### src/rtl/slot_allocator_pkg.sv
// Shared types and helpers for the slot allocator: slot count, index and mask types,
// and a free-slot population count used for reset/flush values.
package slot_allocator_pkg;

    localparam int unsigned NumSlots = 8;
    localparam int unsigned IdxW     = 3;

    typedef logic [IdxW-1:0]     slot_idx_t;
    typedef logic [NumSlots-1:0] slot_mask_t;
    typedef logic [IdxW:0]       slot_cnt_t;

    function automatic slot_cnt_t popcount_free(input slot_mask_t mask);
        slot_cnt_t n;
        n = '0;
        for (int i = 0; i < NumSlots; i++) begin
            if (!mask[i]) n = n + slot_cnt_t'(1);
        end
        return n;
    endfunction

endpackage

### src/rtl/slot_allocator_if.sv
// Allocation/free/flush handshake and status bundle between a requester and the allocator.
interface slot_allocator_if;
    import slot_allocator_pkg::*;

    logic       alloc_req;
    logic       alloc_gnt;
    slot_idx_t  alloc_idx;
    logic       free_valid;
    slot_idx_t  free_idx;
    logic       flush;
    slot_mask_t busy_mask;
    slot_cnt_t  free_count;
    logic       full;
    logic       err_double_free;

    modport master (
        output alloc_req, free_valid, free_idx, flush,
        input  alloc_gnt, alloc_idx, busy_mask, free_count, full, err_double_free
    );

    modport slave (
        input  alloc_req, free_valid, free_idx, flush,
        output alloc_gnt, alloc_idx, busy_mask, free_count, full, err_double_free
    );

endinterface

### src/rtl/slot_allocator_ctz.sv
// CountTrailingZero utility: index of the lowest set bit of val, or 8 when val is zero.
module CountTrailingZero (
    input  logic [7:0] val,
    output logic [3:0] count
);

    always_comb begin
        count = 4'd8;
        // Scan downwards so the lowest set bit is the last one written.
        for (int i = 7; i >= 0; i--) begin
            if (val[i]) count = 4'(i);
        end
    end

endmodule

### src/rtl/slot_allocator.sv
// 8-slot allocator granting the lowest free slot with same-cycle grant.
// Optional macro SLOT_ALLOC_BYPASS_EN lets a full allocator hand a freed slot straight over.
module slot_allocator
    import slot_allocator_pkg::*;
#(
    parameter slot_mask_t RESET_BUSY = 8'h00
) (
    input  logic           clk,
    input  logic           rst_n,
    slot_allocator_if.slave bus
);

    slot_mask_t busy_q, busy_d;
    slot_cnt_t  cnt_q, cnt_d;
    logic       err_q;

    logic [3:0] ctz_count;
    logic       full;
    logic       free_hit;
    logic       free_legal;
    logic       gnt_normal;
    logic       bypass;

    CountTrailingZero u_ctz (
        .val   (~busy_q),
        .count (ctz_count)
    );

    assign full       = (cnt_q == '0);
    assign free_hit   = busy_q[bus.free_idx];
    assign free_legal = bus.free_valid & free_hit & ~bus.flush;
    assign gnt_normal = rst_n & bus.alloc_req & ~full & ~bus.flush;

`ifdef SLOT_ALLOC_BYPASS_EN
    // Full and a slot is being released: give it to the requester without ever freeing it.
    assign bypass = rst_n & bus.alloc_req & full & free_legal;
`else
    assign bypass = 1'b0;
`endif

    assign bus.alloc_gnt       = gnt_normal | bypass;
    assign bus.alloc_idx       = bypass ? bus.free_idx : ctz_count[IdxW-1:0];
    assign bus.busy_mask       = busy_q;
    assign bus.free_count      = cnt_q;
    assign bus.full            = full;
    assign bus.err_double_free = err_q;

    always_comb begin
        busy_d = busy_q;
        cnt_d  = cnt_q;
        if (!bypass) begin
            if (gnt_normal) busy_d[ctz_count[IdxW-1:0]] = 1'b1;
            if (free_legal) busy_d[bus.free_idx] = 1'b0;
            case ({gnt_normal, free_legal})
                2'b10:   cnt_d = cnt_q - slot_cnt_t'(1);
                2'b01:   cnt_d = cnt_q + slot_cnt_t'(1);
                default: cnt_d = cnt_q;
            endcase
        end
    end

    always_ff @(posedge clk) begin
        if (!rst_n) begin
            busy_q <= RESET_BUSY;
            cnt_q  <= popcount_free(RESET_BUSY);
            err_q  <= 1'b0;
        end else if (bus.flush) begin
            busy_q <= RESET_BUSY;
            cnt_q  <= popcount_free(RESET_BUSY);
            err_q  <= 1'b0;
        end else begin
            busy_q <= busy_d;
            cnt_q  <= cnt_d;
            err_q  <= bus.free_valid & ~free_hit;
        end
    end

    // The scanner's "no free slot" result must agree with the counter.
    always_ff @(posedge clk) begin
        if (rst_n) begin
            assert (ctz_count[3] == full);
        end
    end

endmodule

### src/flat_wrapper.sv
// flat-port wrapper written by rule: the top's interface ports become plain ports
module slot_allocator_flat import slot_allocator_pkg::*;
#(
    parameter slot_mask_t RESET_BUSY = 8'h00
)
  (clk, rst_n, bus_alloc_req, bus_free_valid, bus_free_idx, bus_flush, bus_alloc_gnt, bus_alloc_idx, bus_busy_mask, bus_free_count, bus_full, bus_err_double_free);
  slot_allocator_if bus_i ();
  input  logic clk;
  input  logic rst_n;
  input wire logic [$bits(bus_i.alloc_req)-1:0] bus_alloc_req;
  input wire logic [$bits(bus_i.free_valid)-1:0] bus_free_valid;
  input wire logic [$bits(bus_i.free_idx)-1:0] bus_free_idx;
  input wire logic [$bits(bus_i.flush)-1:0] bus_flush;
  output wire logic [$bits(bus_i.alloc_gnt)-1:0] bus_alloc_gnt;
  output wire logic [$bits(bus_i.alloc_idx)-1:0] bus_alloc_idx;
  output wire logic [$bits(bus_i.busy_mask)-1:0] bus_busy_mask;
  output wire logic [$bits(bus_i.free_count)-1:0] bus_free_count;
  output wire logic [$bits(bus_i.full)-1:0] bus_full;
  output wire logic [$bits(bus_i.err_double_free)-1:0] bus_err_double_free;
  assign bus_i.alloc_req = bus_alloc_req;
  assign bus_i.free_valid = bus_free_valid;
  assign bus_i.free_idx = bus_free_idx;
  assign bus_i.flush = bus_flush;
  assign bus_alloc_gnt = bus_i.alloc_gnt;
  assign bus_alloc_idx = bus_i.alloc_idx;
  assign bus_busy_mask = bus_i.busy_mask;
  assign bus_free_count = bus_i.free_count;
  assign bus_full = bus_i.full;
  assign bus_err_double_free = bus_i.err_double_free;
  slot_allocator #(.RESET_BUSY(RESET_BUSY)) u_core (.clk(clk), .rst_n(rst_n), .bus(bus_i));
endmodule
### config.mk
export PLATFORM = asap7
export DESIGN_NAME = slot_allocator_flat
export DESIGN_NICKNAME = d
export VERILOG_FILES = /design/src/rtl/slot_allocator_pkg.sv /design/src/rtl/slot_allocator_if.sv /design/src/rtl/slot_allocator_ctz.sv /design/src/rtl/slot_allocator.sv /design/src/flat_wrapper.sv
export SDC_FILE = /design/constraint.sdc
export NUM_CORES = 1
export LEC_CHECK = 0
export ABC_AREA = 1
export BUFFER_PORTS_ARGS = -buffer_cell BUFx3_ASAP7_75t_R
export CORE_ASPECT_RATIO = 1.25
export CORE_MARGIN = 1
export CORE_UTILIZATION = 44
export CORNER = WC
export CTS_BUF_LIST = BUFx16f_ASAP7_75t_R
export DETAILED_ROUTE_END_ITERATION = 10
export PLACE_DENSITY = 0.68
export SLEW_MARGIN = 0
export SYNTH_ARGS = -nofsm -noshare
export SYNTH_HDL_FRONTEND = slang
export SYNTH_HIERARCHICAL = 1
export SYNTH_MINIMUM_KEEP_SIZE = 0
export SYNTH_SLANG_ARGS = --single-unit
export TNS_END_PERCENT = 20
### constraint.sdc
# times in ps, capacitances in fF
create_clock -name clk -period 469 [get_ports clk]
set_input_delay 23.45 -clock clk [delete_from_list [all_inputs] [get_ports clk]]
set_output_delay 23.45 -clock clk [all_outputs]
set_load 0.5 [all_outputs]
* Word-level counts from Yosys, hierarchy flattened *
Cells that the tools add are included.

cells by class
  multiplexer cells = 17
  equality and inequality tests = 2
  magnitude comparators = 4
  reduce and logical (&&, ||, !) cells = 5
  $add $sub $neg = 2
  bitwise logic cells = 14

operators with widths
  kind                 count
  $mux 3               8
  $mux 8               2
  $not 8->8            2
  $and 8x8->8          1
  $lt 3x4->1 const B   2
  $or 8x8->8           1
  $pmux 4 s2           1
  $and 1x1->1          6
  $demux 1 s3          2
  $ge 3x1->1 const B   2
  $add 4x1->4 const B  1
  $logic_not 4->1      1
  $not 1->1            4
  $sub 4x1->4 const B  1
  $bmux 1 s3           1
  $mux 1               3
  $eq 2x1->1 const B   1
  $eq 2x2->1 const B   1
  $logic_and 1x1->1    2
  $reduce_bool 2->1    1
  $reduce_or 2->1      1

word-level totals
  output and inout port bits = 18
  logic and storage cells = 47
  register bits after elaboration = 13

* Depth between registers and ports, before layout *
  depth after elaboration = 17
  gate-level depth with buffers = 13
  gate-level depth less buffers = 12

* Modules after synthesis *
Netlist, hierarchy kept.

by module, submodules not included
  module             area each (µm²)  seq. area each (µm²)  times used  cells an instance
  slot_allocator     15.105           3.791                 1           135
  CountTrailingZero  1.502            0.000                 1           18

* Worst setup path before layout *
OpenSTA, ideal clock, no wires.

  kind = reg2reg
  start = reg u_core.busy_q[0], in the netlist u_core/bus.busy_mask[0]
  end = reg u_core.cnt_q[2], in the netlist u_core/bus.free_count[2]
  setup time = 29.6 ps
  cell stages (with the launch flop) = 13
  arrival time = 429.0 ps
  period minus slack after synthesis = 458.6 ps
  buffers on the path = 1
  setup slack = 10.4 ps
  path through = DFFHQNx1 NOR2x1 OAI21x1 AOI21x1 OAI21x1 BUFx6f NOR2x1 FAx1 INVx1 OAI21x1 NAND2x1 AND2x2 NOR2x1

between the ends
  cells in the longest elaborated chain, start to end = 6
  elaborated cells on any way between the ends = 8
  those cells by class = 2 x eq/ne; 3 x mux; 2 x bitwise; 1 x reduce/logical

RTL lines
  item                                             line                  source
  start: declaration                               slot_allocator.sv:13  slot_mask_t busy_q, busy_d;
  start signal: assignment                         slot_allocator.sv:72  busy_q <= busy_d;
  $bmux 1 s3 (*)                                   slot_allocator.sv:30  assign free_hit = busy_q[bus.free_idx];
  $mux 1 (implied by the code) (*)                 slot_allocator.sv:30
  $and 1x1->1 (*) (2 in series)                    slot_allocator.sv:31  assign free_legal = bus.free_valid & free_hit & ~bus.flush;
  $eq 2x1->1 or $eq 2x2->1 (tied branches)         slot_allocator.sv:54  case ({gnt_normal, free_legal})
  $pmux 4 s2 or $reduce_bool 2->1 (tied branches)  --
  end signal: assignment                           slot_allocator.sv:65  cnt_q <= popcount_free(RESET_BUSY);
  end signal: assignment                           slot_allocator.sv:69  cnt_q <= popcount_free(RESET_BUSY);
  end signal: assignment                           slot_allocator.sv:73  cnt_q <= cnt_d;
  end: declaration                                 slot_allocator.sv:14  slot_cnt_t cnt_q, cnt_d;

Every way passes the cells marked *; elsewhere a longest branch is shown, timed or not. The select of a mux whose other input is x is not followed.
A chain may end at the register's enable or synchronous reset.

* Worst setup path after layout *
  start = reg u_core.busy_q[2], in the netlist u_core/bus.busy_mask[2]
  end = reg u_core.cnt_q[2], in the netlist u_core/bus.free_count[2]

Same word-level chain as after synthesis.

==> flow_summary.ini <==
[timing]
timing.fmax_mhz = 2330
relSlewSlack_pct = 73.5
fin_worst_skew_ps = 1.59
fin_crit_ps = 429
slew_violations = 0
grt_setup_unrepaired = false
tightest_slew_ps = 84.9
tns_ps = 0
finalHoldViolations = 0
fin_crit_sh_pct = 91.5
setup_viol_count_final = 0

[clocking]
cts_setup_buffers = 0
clock_sink_count = 13
cts_tree = built
cts_buffers = 3
ctsHoldBuffers = 0
cts-resized-gates = 0
cts-root-buf = BUFx16f
cts_buffer_depth = 2
insertion_delay_ps = 49
cts.reportedPaths.clkPinSlew_ps = 13
h-tree-depth = 1

[detailed_routing]
wl_per_cell_um = 1.47
antenna_left = 0
drt_wl_total_um = 340
drc = 0
routed_via_density = 5.67
vias = 1316
first_pass_iters = 2
drt_iter0_markers = 53

[final_layout]
nets = 192
area_delta_synth_final_pct = 26.2
drive_gt1_share_pct = 29.7
n_antenna_cell = 0
fillers = 231

[global_routing]
grt_max_degree = 14
grt_usage_pct = 6.80
overflow = 0
grt_pass1_wl_um = 578
grt_pass1_vias = 1287

[power]
leakagePower_uw = 0.292
vdd_drop_max_uv = 2460
power_uw = 85.7
power_density_mw_per_mm2 = 4130

[worst_setup_path]
path_class = flip-flop to flip-flop
crit_family = simple AND/OR/NAND/NOR gates
cp_slowest_cell = DFFHQNx1
required_ps = 498
start_kind = flip-flop
cp.arrival_ps = 458
cp_max_fo = 4
crit_chain = NOR2x1 > OAI21x1 > AOI21x1 > OAI21x1 > NOR2x1 > FAx1 > INVx1 > OAI21x1 > NAND2x1 > AND2x2 > NOR2x1
path_buf_inv = 1
slowest_delay_ps = 98
critPathCaptureType = flip-flop

[placed_design]
io_buffers = 25
gp_congestion = 0.509
post-dp-hpwl_um = 278

[synth]
syn_nets = 160
ys_warn_count = 34
syn_area_um2 = 16.4
synthCells = 151
synth.avg_cell_area_um2 = 0.109

[floorplan]
dieWidth_um = 7.47
design.portCount = 26
fp.dieArea_um2 = 65.9
die_y_um = 8.83
core_um2 = 36.5
initial_core_util_pct = 45.1
row_count = 25

[min_path]
worstHoldPathType = input port to flip-flop

[run]
maxCapViolations = 0

[status]
status = finished clean
routing by layer:
| metal | vias up | part of all wire, % | GRT usage, % | routed length, µm |
|---|---|---|---|---|
| M4 | 19 | 6.5 | 1.84 | 22 |
| M5 | 0 | 3.2 | 2.23 | 11 |
| M7 | - | 0 | 0 | 0 |
| M1 | 544 | - | - | - |
| M6 | 0 | 0 | 0 | 0 |
| M3 | 62 | 54 | 15.4 | 185 |
| M2 | 691 | 36 | 13.1 | 121 |
worst reg2reg max path, stage by stage, from the launching register on:
cell and delay (ps):
DFFHQNx1 98, NOR2x1 40, OAI21x1 27, AOI21x1 20, OAI21x1 27, NOR2x1 25, FAx1 50, INVx1 32
OAI21x1 19, NAND2x1 21, AND2x2 34, NOR2x1 16
through the flow:
step                      hold slack, ps  area (µm²)  cells  worst slack, ps  util [%]
after global placement              55.8        19.7    228             42.5      54.1
after floorplan                     28.8        16.4    151             10.4         -
after detailed placement            55.4        19.7    228             34.0      54.1
final                               2.77        20.7    232             39.8      56.9
after global routing                2.61        20.7    232             22.1      56.9
after CTS                           2.75        20.7    232             40.2      56.9
flip-flops by register name, summed over array words and instances (netlist names):
signal                      cells
u_core/bus.free_count           4
u_core/bus.err_double_free      1
u_core/bus.busy_mask            8
path summary, 6_finish.rpt:
path / cells past startpoint / slack (ps) / endpoint / from
setup / recovery: 11 / 40 / u_core/bus.free_count[2]$_SDFFE_PP0P_ / u_core/bus.busy_mask[2]$_SDFF_PP0_
hold / removal: 2 / 3 / u_core/bus.err_double_free$_SDFF_PP0_ / bus_free_valid
setup reg to reg: 11 / 40 / u_core/bus.free_count[2]$_SDFFE_PP0P_ / u_core/bus.busy_mask[2]$_SDFF_PP0_
hold reg to reg: 2 / 113 / u_core/bus.free_count[2]$_SDFFE_PP0P_ / u_core/bus.free_count[2]$_SDFFE_PP0P_
area by class of cell:
cell class	instances	area, µm²	area share (%)
clock buffers	3	0.962	4.64
well taps	50	1.46	7.03
repair buffers	33	2.77	13.4
clock inverters	1	0.0437	0.211
flip-flops and latches	13	3.79	18.3
multi-input cells	97	10.1	48.8
inverters	35	1.59	7.67
cells in the final DEF, fill, tap and decap left out:
master and instances:
AND2x2 2, AND2x4 1, AND3x1 4, AND3x2 2, AND4x1 1, AO21x1 2, AO32x1 6, AOI21x1 13
BUFx16f 3, BUFx2 8, BUFx3 25, DFFHQNx1 13, FAx1 1, INVx1 34, INVx3 2, NAND2x1 13
NAND2x2 1, NAND3x1 1, NOR2x1 16, NOR2x2 3, OA21x2 6, OAI21x1 13, OR3x1 10, OR4x1 1
XOR2x2 1
where the power goes:
group	switching [µW]	internal, µW
combinational	6.76	4.59
clock	12.1	34.8
sequential	0.394	26.8
Note: power is estimated with default switching activity, not from simulation.
